File: src/rtl/booth_multiplier_seq_if.sv
// Start/busy/done handshake and operand/result bus for booth_multiplier_seq.
//   start, multiplicand, multiplier : control unit -> multiplier
//   busy, done, product_hi, product_lo : multiplier -> control unit
// Modports: master = control unit side, slave = multiplier side.
interface booth_multiplier_seq_if #(
  parameter int unsigned WIDTH = 32
);
  logic             start;
  logic [WIDTH-1:0] multiplicand;
  logic [WIDTH-1:0] multiplier;
  logic             busy;
  logic             done;
  logic [WIDTH-1:0] product_hi;
  logic [WIDTH-1:0] product_lo;

  modport master (
    output start,
    output multiplicand,
    output multiplier,
    input  busy,
    input  done,
    input  product_hi,
    input  product_lo
  );

  modport slave (
    input  start,
    input  multiplicand,
    input  multiplier,
    output busy,
    output done,
    output product_hi,
    output product_lo
  );
endinterface

File: src/rtl/booth_multiplier_seq.sv
// Multi-cycle signed two's-complement multiplier (Booth-recoded shift-add) for the
// MUL instruction. Produces a 2*WIDTH-bit product split into HI/LO halves.
// Ports:
//   clk   : clock, rising edge
//   rst   : synchronous, active-high reset; discards any in-flight operation
//   bus   : booth_multiplier_seq_if.slave
//           start (sampled only when idle), multiplicand/multiplier (latched on accept),
//           busy (high while running), done (one-cycle pulse), product_hi/product_lo
//           (held until the next completion or reset)
// Parameter:
//   WIDTH : operand width, even and >= 4
// Build option:
//   MUL_RADIX4_EN : when defined, radix-4 bit-pair recoding (WIDTH/2 steps);
//                   otherwise radix-2 Booth (WIDTH steps). Results are identical.
module booth_multiplier_seq #(
  parameter int unsigned WIDTH = 32
) (
  input  logic                        clk,
  input  logic                        rst,
  booth_multiplier_seq_if.slave       bus
);

`ifdef MUL_RADIX4_EN
  localparam int unsigned AW = WIDTH + 2;   // room for +-2M with M = -2^(WIDTH-1)
  localparam int unsigned N  = WIDTH / 2;
`else
  localparam int unsigned AW = WIDTH + 1;   // room for -M with M = -2^(WIDTH-1)
  localparam int unsigned N  = WIDTH;
`endif
  localparam int unsigned CW = $clog2(N);
  localparam logic [CW-1:0] LAST_STEP = CW'(N - 1);

  typedef enum logic {
    S_IDLE = 1'b0,
    S_RUN  = 1'b1
  } state_t;

  state_t           r_state;
  logic [AW-1:0]    r_a;
  logic [AW-1:0]    r_m;
  logic [WIDTH-1:0] r_q;
  logic             r_qm1;
  logic [CW-1:0]    r_cnt;
  logic             r_busy;
  logic             r_done;
  logic [WIDTH-1:0] r_hi;
  logic [WIDTH-1:0] r_lo;

  logic [AW-1:0]    w_neg_m;
  logic [AW-1:0]    w_addend;
  logic [AW-1:0]    w_sum;
  logic [AW-1:0]    w_a_nxt;
  logic [WIDTH-1:0] w_q_nxt;
  logic             w_qm1_nxt;

  assign w_neg_m = AW'(0) - r_m;

`ifdef MUL_RADIX4_EN
  logic [AW-1:0] w_m2;
  logic [AW-1:0] w_neg_m2;

  assign w_m2     = {r_m[AW-2:0], 1'b0};
  assign w_neg_m2 = AW'(0) - w_m2;

  // Bit-pair recoding of {Q[1],Q[0],Q[-1]}, then arithmetic shift right by 2.
  always_comb begin
    w_addend = '0;
    case ({r_q[1:0], r_qm1})
      3'b001, 3'b010: w_addend = r_m;
      3'b011:         w_addend = w_m2;
      3'b100:         w_addend = w_neg_m2;
      3'b101, 3'b110: w_addend = w_neg_m;
      default:        w_addend = '0;
    endcase
    w_sum     = r_a + w_addend;
    w_a_nxt   = {{2{w_sum[AW-1]}}, w_sum[AW-1:2]};
    w_q_nxt   = {w_sum[1:0], r_q[WIDTH-1:2]};
    w_qm1_nxt = r_q[1];
  end
`else
  // Radix-2 recoding of {Q[0],Q[-1]}, then arithmetic shift right by 1.
  always_comb begin
    w_addend = '0;
    case ({r_q[0], r_qm1})
      2'b01:   w_addend = r_m;
      2'b10:   w_addend = w_neg_m;
      default: w_addend = '0;
    endcase
    w_sum     = r_a + w_addend;
    w_a_nxt   = {w_sum[AW-1], w_sum[AW-1:1]};
    w_q_nxt   = {w_sum[0], r_q[WIDTH-1:1]};
    w_qm1_nxt = r_q[0];
  end
`endif

  // Control FSM and datapath registers; done is a registered one-cycle pulse.
  always_ff @(posedge clk) begin
    if (rst) begin
      r_state <= S_IDLE;
      r_a     <= '0;
      r_m     <= '0;
      r_q     <= '0;
      r_qm1   <= 1'b0;
      r_cnt   <= '0;
      r_busy  <= 1'b0;
      r_done  <= 1'b0;
      r_hi    <= '0;
      r_lo    <= '0;
    end else begin
      r_done <= 1'b0;
      case (r_state)
        S_IDLE: begin
          if (bus.start) begin
            r_m     <= {{(AW-WIDTH){bus.multiplicand[WIDTH-1]}}, bus.multiplicand};
            r_q     <= bus.multiplier;
            r_a     <= '0;
            r_qm1   <= 1'b0;
            r_cnt   <= '0;
            r_busy  <= 1'b1;
            r_state <= S_RUN;
          end
        end
        S_RUN: begin
          r_a   <= w_a_nxt;
          r_q   <= w_q_nxt;
          r_qm1 <= w_qm1_nxt;
          r_cnt <= r_cnt + CW'(1);
          if (r_cnt == LAST_STEP) begin
            // After the final shift {A[WIDTH-1:0], Q} is the exact product.
            r_hi    <= w_a_nxt[WIDTH-1:0];
            r_lo    <= w_q_nxt;
            r_done  <= 1'b1;
            r_busy  <= 1'b0;
            r_cnt   <= '0;
            r_state <= S_IDLE;
          end
        end
        default: r_state <= S_IDLE;
      endcase
    end
  end

  assign bus.busy       = r_busy;
  assign bus.done       = r_done;
  assign bus.product_hi = r_hi;
  assign bus.product_lo = r_lo;

endmodule

File: src/flat_wrapper.sv
// flat-port wrapper written by rule: the top's interface ports become plain ports
module booth_multiplier_seq_flat 
#(
  parameter int unsigned WIDTH = 32
)
  (clk, rst, bus_start, bus_multiplicand, bus_multiplier, bus_busy, bus_done, bus_product_hi, bus_product_lo);
  booth_multiplier_seq_if #(.WIDTH(WIDTH)) bus_i ();
  input  logic clk;
  input  logic rst;
  input wire logic [$bits(bus_i.start)-1:0] bus_start;
  input wire logic [$bits(bus_i.multiplicand)-1:0] bus_multiplicand;
  input wire logic [$bits(bus_i.multiplier)-1:0] bus_multiplier;
  output wire logic [$bits(bus_i.busy)-1:0] bus_busy;
  output wire logic [$bits(bus_i.done)-1:0] bus_done;
  output wire logic [$bits(bus_i.product_hi)-1:0] bus_product_hi;
  output wire logic [$bits(bus_i.product_lo)-1:0] bus_product_lo;
  assign bus_i.start = bus_start;
  assign bus_i.multiplicand = bus_multiplicand;
  assign bus_i.multiplier = bus_multiplier;
  assign bus_busy = bus_i.busy;
  assign bus_done = bus_i.done;
  assign bus_product_hi = bus_i.product_hi;
  assign bus_product_lo = bus_i.product_lo;
  booth_multiplier_seq #(.WIDTH(WIDTH)) u_core (.clk(clk), .rst(rst), .bus(bus_i));
endmodule
File: config.mk
export PLATFORM = ihp-sg13g2
export DESIGN_NAME = booth_multiplier_seq_flat
export DESIGN_NICKNAME = d
export VERILOG_FILES = /design/src/rtl/booth_multiplier_seq_if.sv /design/src/rtl/booth_multiplier_seq.sv /design/src/flat_wrapper.sv
export SDC_FILE = /design/constraint.sdc
export NUM_CORES = 1
export LEC_CHECK = 0
export BUFFER_PORTS_ARGS = -buffer_cell sg13g2_buf_2
export CAP_MARGIN = 20
export CELL_PAD_IN_SITES_DETAIL_PLACEMENT = 1
export CELL_PAD_IN_SITES_GLOBAL_PLACEMENT = 1
export CORE_MARGIN = 25
export CORE_UTILIZATION = 40
export CTS_CLUSTER_SIZE = 7
export DETAILED_ROUTE_END_ITERATION = 8
export GPL_ROUTABILITY_DRIVEN = 0
export PLACE_DENSITY_LB_ADDON = 0.1
export SETUP_SLACK_MARGIN = 0.1
export SYNTH_ARGS = -nofsm -noshare
export SYNTH_HDL_FRONTEND = slang
export SYNTH_SLANG_ARGS = --single-unit
File: constraint.sdc
create_clock -name clk -period 7 [get_ports clk]
set_input_delay 0 -clock clk [delete_from_list [all_inputs] [get_ports clk]]
set_output_delay 0 -clock clk [all_outputs]
set_load 0.01 [all_outputs]
==> results of run 1 <==
-- worst max path at each step --
stage                     slack [ns]                       start                                      to  cells after the start
after floorplan                 3.97  u_core.r_m[2]$_SDFFE_PP0P_             u_core.r_a[31]$_SDFFE_PP0P_                     23
after global placement          3.47   u_core.r_qm1$_SDFFE_PP0P_  u_core.bus.product_hi[31]$_SDFFE_PP0P_                     20
after detailed placement        3.26   u_core.r_qm1$_SDFFE_PP0P_             u_core.r_a[31]$_SDFFE_PP0P_                     20
after CTS                       3.25   u_core.r_qm1$_SDFFE_PP0P_             u_core.r_a[31]$_SDFFE_PP0P_                     20
after global routing            2.81   u_core.r_qm1$_SDFFE_PP0P_             u_core.r_a[31]$_SDFFE_PP0P_                     20
final                           3.27   u_core.r_qm1$_SDFFE_PP0P_             u_core.r_a[31]$_SDFFE_PP0P_                     20
-- final cells by class --
type / instances / area [um2] / share of cell area
tie: 169 / 1230 / 0.0525
clock buffer: 49 / 1500 / 0.0644
multi-input combinational: 967 / 9140 / 0.391
timing repair buffer: 296 / 2980 / 0.128
clock inverter: 9 / 49.0 / 0.00210
sequential: 169 / 8280 / 0.355
inverter: 32 / 176 / 0.00754
-- logic make-up (layout without fill, tap and decap cells) --
logic type,after synthesis,in the layout,share of synthesized area
AND/OR/NAND/NOR,571,571,0.249
AO/OA/AOI/OAI,288,288,0.145
flip-flops,169,169,0.439
buffers and inverters,149,386,0.0770
XOR/XNOR,74,74,0.0569
multiplexers,34,34,0.0327
other,1,169,0.000385
-- where the power goes --
group	internal [uW]	switching, uW	total (uW)
combinational	91.2	115	206
sequential	1340	18.1	1360
clock	682	339	1020
-- state kept, by name (all words and copies together), names as in the netlist --
register               flops
u_core.bus.busy            1
u_core.bus.done            1
u_core.bus.product_hi     32
u_core.bus.product_lo     32
u_core.r_a                32
u_core.r_cnt               5
u_core.r_m                32
u_core.r_q                32
u_core.r_qm1               1
u_core.r_state             1
-- routing by layer --
layer   vias up  part of all wire  global-route usage
Metal5        -          0.000097                   0
Metal4        3             0.011                   0
Metal1     5051                 -                   -
Metal3       76              0.39               0.108
Metal2     4057              0.59               0.206
-- through the flow --
stage	setup slack (ns)	cells	util	cell area, um2
3_3_place_gp	3.47	1568	0.445	20700
2_1_floorplan	3.97	1454	-	20100
5_1_grt	2.81	1691	0.501	23300
3_5_place_dp	3.26	1568	0.445	20700
4_1_cts	3.25	1691	0.501	23300
6_report	3.27	1691	0.501	23300
-- worst max-delay path: stages (launching register included) --
cell and delay [ns]:
dfrbpq_1 0.23, buf_1 0.14, nor2b_1 0.28, buf_1 0.21, a22oi_1 0.08, o21ai_1 0.17, o21ai_1 0.14, o21ai_1 0.12
nand4_1 0.27, a21oi_1 0.25, nor4_2 0.11, nor3_1 0.16, a221oi_1 0.23, o21ai_1 0.08, nand3_1 0.20, o21ai_1 0.17
a221oi_1 0.08, nor4_2 0.20, o21ai_1 0.22, o21ai_1 0.17, o21ai_1 0.09
-- placed cells by master (no fill, tap or decap), types with 2 or more instances in the layout --
cell type	synthesis	layout
nor3_1	43	43
buf_16	1	16
nor3_2	2	2
a21o_1	12	12
nand2_1	259	259
a21oi_1	185	185
xnor2_1	59	59
nor4_2	5	5
dfrbpq_1	169	169
and3_1	3	3
buf_2	2	132
mux2_1	34	34
nand3b_1	11	11
nand3_1	20	20
buf_8	21	33
buf_1	87	99
o21ai_1	64	64
or3_1	5	5
xor2_1	15	15
nand2b_1	15	15
a221oi_1	9	9
and2_1	19	19
or2_1	5	5
nor2_1	127	127
nor2b_1	27	27
a22oi_1	18	18
nand4_1	14	14
and4_1	2	2
inv_1	31	40
or4_1	2	2
tiehi	1	169
or2_2	2	2
dlygate4sd3_1	0	65
nor4_1	6	6
==> impl_results.md, run 1 <==
- Worst r2r path cells: 20
- Total setup buffers inserted after CTS: 0
- Pwr Density: between 100 and 150 mW/mm2
- Flop2flop setup slack: approximately 3.3 ns
- Final Setup Violations: 0
- Min Hold Slack: ~0.033 ns
- Skew final: between 0.007 and 0.008 ns
- Synth cell count leaders: nand2_1, a21oi_1, dfrbpq_1
- Avg Inst Size Synth: 14.7 um2
- Slew of the pin with the lowest slew margin: around 0.44 ns
- Critical path type: reg -> reg
- Worst VDD drop: roughly 0.0014 V
- Hold Path Origin: bus_start
- Post-Syn Area: 0.0189 mm2
- Core area: between 0.04 and 0.05 mm2
- ANT nets after route: 0
- Reg-to-Reg Start: u_core.r_qm1$_SDFFE_PP0P_
- I/O pin count: 133
- Vias per inst: approximately 5.4
- # DRC: 0
- Mapped Cells: approximately 1300
- Final hold violations: 0
- Layout cell share with drive strength beyond 1: 0.115
- Yosys warnings: 1
- Setup crit end kind: flip-flop
- Synth area leader: dfrbpq_1
- R2r endpoint: u_core.r_a[31]$_SDFFE_PP0P_
- Initial antenna violation count: 0
- Die Width: about 270 um
- Tot Pwr: around 2600 uW
- Final min period: roughly 3.7 ns
- CTS tree: done
- Synth top area share: 0.439
- Status: finished with violations
- Wl on Metal2: 24600 um
- Count leader, synth: nand2_1
- Total Routed Length: just over 40000 um
- Worst-skew pair later-pin latency: roughly 0.38 ns
- WL/cell: between 20 and 25 um
- Sequential-to-total area share from yosys stat: 0.439
- Leakage: 1.42 uW
- Filler instances: between 3000 and 4000
- Nets@finish: about 1800
- Root buffer cell: buf_8
- Failing checks: fanout limit
- Detailed Route Iter0 Violations: between 300 and 400
- Slew Viols, Final: 0
- Synth area leaders: dfrbpq_1, nand2_1, a21oi_1
- Max_cap viols: 0
- Global route overflow: 0
- Worst EP required: between 7 and 8 ns
- Tot GR Track Use: 0.0759
- Area Overhead vs Synth: 23.7%
- Metal4 WL: around 470 um
- Maximum number of pins on one net before global-route repair: 17
- Max-fanout violation count: 1
- Crit-path max FO: 8
- HPWL after detailed placement: between 30000 and 40000 um
- Slew margin rel.: 0.823
- Post-synth cell types: 39
- Router iterations before antenna repair: 4
- Fin crit share: 0.533
- Hold-critical path depth: 4
- Routed length on Metal3: 16400 um
- Cts repair resizes: 0
- WHS Endpoint: u_core.bus.busy$_SDFFE_PP0P_
- Num CTS Buffers: between 40 and 50
- Clock sink count: ~170
- Worst hold path class: in -> reg
- FMAX: about 0.27 GHz
- First-pass GRT wire length: roughly 66000 um
- Rows: 57
- Unrepaired setup endpoints after global routing: false
- Synth Register Bits: about 170
- # H-tree levels: 5
- Initial Util: 0.405
- Hold buffer count at cts: 65
- N_diodes: 0
- CP startpoint kind: flip-flop
- Clk pin slew, worst setup/hold paths: roughly 0.03 ns
- Critical path arrival: approximately 4.0 ns
- Tap Count: 0
- Die area: between 0.07 and 0.08 mm2
- Chip Height: 267 um
- Max clock buf depth: 3
- Synth Flop Type: dfrbpq_1
- Number of global-route vias before repair: roughly 9900
- Vias: ~9200
- Sum of negative setup slack: 0 ns
- Port Buf Inserts: around 130
Note: power is estimated with default switching activity, not from simulation.
==> run 2, diff against run 1 <==
clock period = 3.32 ns   (was 7 ns; I/O delays follow)
==> run 2 against run 1 <==
  * The flow still finishes with violations (fanout limit)
  * Critical endpoint is now u_core.bus.product_hi[31]$_SDFFE_PP0P_
  * Clock power grew 110%
  * Clock skew grew 0.00083 ns
  * Non-clock buffer count rose by 45
  * Setup slack worse by 3.0 ns
  * Critical path type unchanged
  * Sequential share of layout area down 0.61 points
  * Via count up 3.2%
  * Maximum frequency grew 21%
  * Die area unchanged
  * Count of clock-buffer cells in the layout stayed put
  * Cell count increased by 2.7%
==> impl_results.md, run 2 (synthesized netlist as in run 1, its figures left out) <==
- Status: finished with violations
- Critical path type: reg -> reg
- Num CTS Buffers: 49 (unchanged)
- Placed inst area: 0.0209 mm2 (+0.60%)
- Pwr Density: 231 mW/mm2 (+110%)
- Flop2flop setup slack: 0.23 ns (-3.04 ns)
- Final instance area: 0.0238 mm2 (+1.8%)
- # DRC: 0 (unchanged)
- # H-tree levels: 5 (unchanged)
- Final Worst Setup Slack: 0.230 ns (-3.04 ns)
- Router iterations before antenna repair: 5 (+1)
- Fin crit share: 0.931 (+0.397)
- Sum of negative setup slack: 0 ns (unchanged)
- Worst hold path class: in -> reg
- Maximum number of pins on one net before global-route repair: 17 (unchanged)
- Worst EP required: 3.57 ns (-3.68 ns)
- Final min period: 3.09 ns (-0.643 ns)
- Initial antenna violation count: 0 (unchanged)
- Clock sink count: 169 (unchanged)
- CP max-delay cell: and4_2
- WL/cell: 25.0 um (+1.9%)
- Final hold violations: 0 (unchanged)
- Detailed Route Iter0 Violations: 458 (+22%)
- Max-fanout violation count: 1 (unchanged)
- First-pass GRT wire length: 68100 um (+3.9%)
- Total Routed Length: 43300 um (+4.7%)
- Setup crit end kind: flip-flop
- Crit-path max FO: 6 (-2)
- Reg-to-Reg Start: u_core.r_m[0]$_SDFFE_PP0P_
- Vias per inst: 5.46 (+0.57%)
- Slew Viols, Final: 0 (unchanged)
- Worst VDD drop: 0.00322 V (+120%)
- Slew margin rel.: 0.808 (-0.0143)
- Area Overhead vs Synth: 25.9%
- Failing checks: fanout limit
- Clk pin slew, worst setup/hold paths: 0.03 ns (about the same)
- Core area: 0.0466 mm2 (unchanged)
- Final Setup Violations: 0 (unchanged)
- Critical path arrival: 3.34 ns (-0.64 ns)
- Tot GR Track Use: 0.0793 (+0.00334)
- Initial Util: 0.405 (unchanged)
- Vias: 9485 (+3.2%)
- Unrepaired setup endpoints after global routing: true
- WP depth: 19 (-5.0%)
- Most used cell, CP: o21ai_1
- WP buf/inv: 2 (unchanged)
- Slew of the pin with the lowest slew margin: 0.481 ns (+0.0359 ns)
- Max_cap viols: 0 (unchanged)
- Layout cell share with drive strength beyond 1: 0.126 (+0.0108)
- Tap Count: 0 (unchanged)
- Leakage: 1.39 uW (-1.8%)
- N_diodes: 0 (unchanged)
- Critical Path End: u_core.bus.product_hi[31]$_SDFFE_PP0P_
- Most common cell after layout, fill and taps aside: nand2_1
- FMAX: 0.324 GHz (+21%)
- HPWL after detailed placement: 33600 um (+2.8%)
- CP startpoint kind: flip-flop
- Util after Layout: 0.510 (+0.00910)
- Commonest non-fill, non-tap cells in the layout: nand2_1, a21oi_1, tiehi
- CTS tree: done
- Crit path max-delay family: simple AND/OR/NAND/NOR gates
- Cell Chain, Critical Path: nor4_2 -> and4_2 -> and4_1 -> nand3_1 -> nor3_2 -> nor2b_2 -> nor2b_1 -> nand2b_1 -> xnor2_1 -> o21ai_1 -> buf_1 -> nor3_1 -> o21ai_1 -> a22oi_1 -> nor4_2 -> o21ai_1 -> buf_8 -> o21ai_1 -> a21oi_1
- Root buffer cell: buf_8
- Nets@finish: 1796 (+2.6%)
- Chip Height: 267 um (unchanged)
- Port Buf Inserts: 132 (unchanged)
- I/O pin count: 133 (unchanged)
- Crit-path max cell delay: 0.27 ns (about the same)
- Number of global-route vias before repair: 10064 (+1.8%)
- Die area: 0.0714 mm2 (unchanged)
- Worst r2r path cells: 19 (-5.0%)
- Worst-skew pair later-pin latency: 0.37 ns (about the same)
- R2r endpoint: u_core.bus.product_hi[31]$_SDFFE_PP0P_
- Filler instances: 3299 (-0.54%)
- Skew final: 0.00869 ns (+0.000825 ns)
- Die Width: 267 um (unchanged)
- Rows: 57 (unchanged)
- Max clock buf depth: 3 (unchanged)
- Crit path from: u_core.r_m[0]$_SDFFE_PP0P_
- ANT nets after route: 0 (unchanged)
- DP Worst Slack: -0.0790 ns (-3.34 ns)
- Global route overflow: 0 (unchanged)
==> run 2: changes by cell type in the layout (fill, tap and decap cells not counted), sizes merged <==
cell,delta
dlygate4sd3,-1
buf,+46
==> run 2: layout make-up <==
class,count,area [um2],area share
clock inverters,9,49.0,0.00206
tie cells,169,1230,0.0516
inverters,32,176,0.00740
clock buffers,49,1500,0.0633
repair buffers,341,3320,0.140
multi-input cells,967,9210,0.387
flip-flops and latches,169,8280,0.348
==> run 2: what timing repair did <==
item / CTS / global route
hold buffers: 64 / 0
endpoints found under the hold margin: 75 / 0
setup endpoints to repair: 5 / 22
setup buffers: 9 / 20
resized for setup: 2 / 17
pin swaps: 6 / 36
==> run 2: worst min-delay path by stage <==
stage | start | end | slack (ns) | cells after the start
after floorplan | bus_multiplicand[0] | u_core.r_m[0]$_SDFFE_PP0P_ | 0.11 | 2
after global placement | bus_multiplicand[10] | u_core.r_m[10]$_SDFFE_PP0P_ | 0.17 | 3
after detailed placement | bus_multiplicand[27] | u_core.r_m[27]$_SDFFE_PP0P_ | 0.18 | 3
after CTS | bus_multiplier[0] | u_core.r_q[0]$_SDFFE_PP0P_ | 0.0006 | 5
after global routing | bus_multiplier[0] | u_core.r_q[0]$_SDFFE_PP0P_ | 0.04 | 5
final | bus_multiplier[0] | u_core.r_q[0]$_SDFFE_PP0P_ | 0.02 | 5
==> run 2: where the power goes <==
group          internal (uW)  switching [uW]  total [uW]
Sequential              2830            39.5        2870
Clock                   1440             725        2160
Combinational            204             254         459
==> run 2: metrics by stage <==
step	instances	total power [uW]	hold slack, ns
after floorplan	1454	3190	0.106
after global placement	1585	3280	0.171
after detailed placement	1585	3290	0.176
after CTS	1716	5510	0.000619
after global routing	1736	5680	0.0354
final	1736	5490	0.0216
==> run 2: worst register-to-register path, stage delays in order, from the launching register on <==
cell and delay (ns):
dfrbpq_2 0.20, nor4_2 0.21, and4_2 0.27, and4_1 0.17, nand3_1 0.12, nor3_2 0.15
nor2b_2 0.16, nor2b_1 0.16, nand2b_1 0.15, xnor2_1 0.13, o21ai_1 0.13, buf_1 0.17
nor3_1 0.07, o21ai_1 0.15, a22oi_1 0.13, nor4_2 0.17, o21ai_1 0.11, buf_8 0.10
o21ai_1 0.12, a21oi_1 0.09
==> run 2: per-layer routing <==
layer   vias up  wire (um)  global-route usage
Metal1     5141          -                   -
Metal2     4265      25700               0.214
Metal3       77      17100               0.114
Metal4        2        535            0.000298
Metal5        -          0                   0
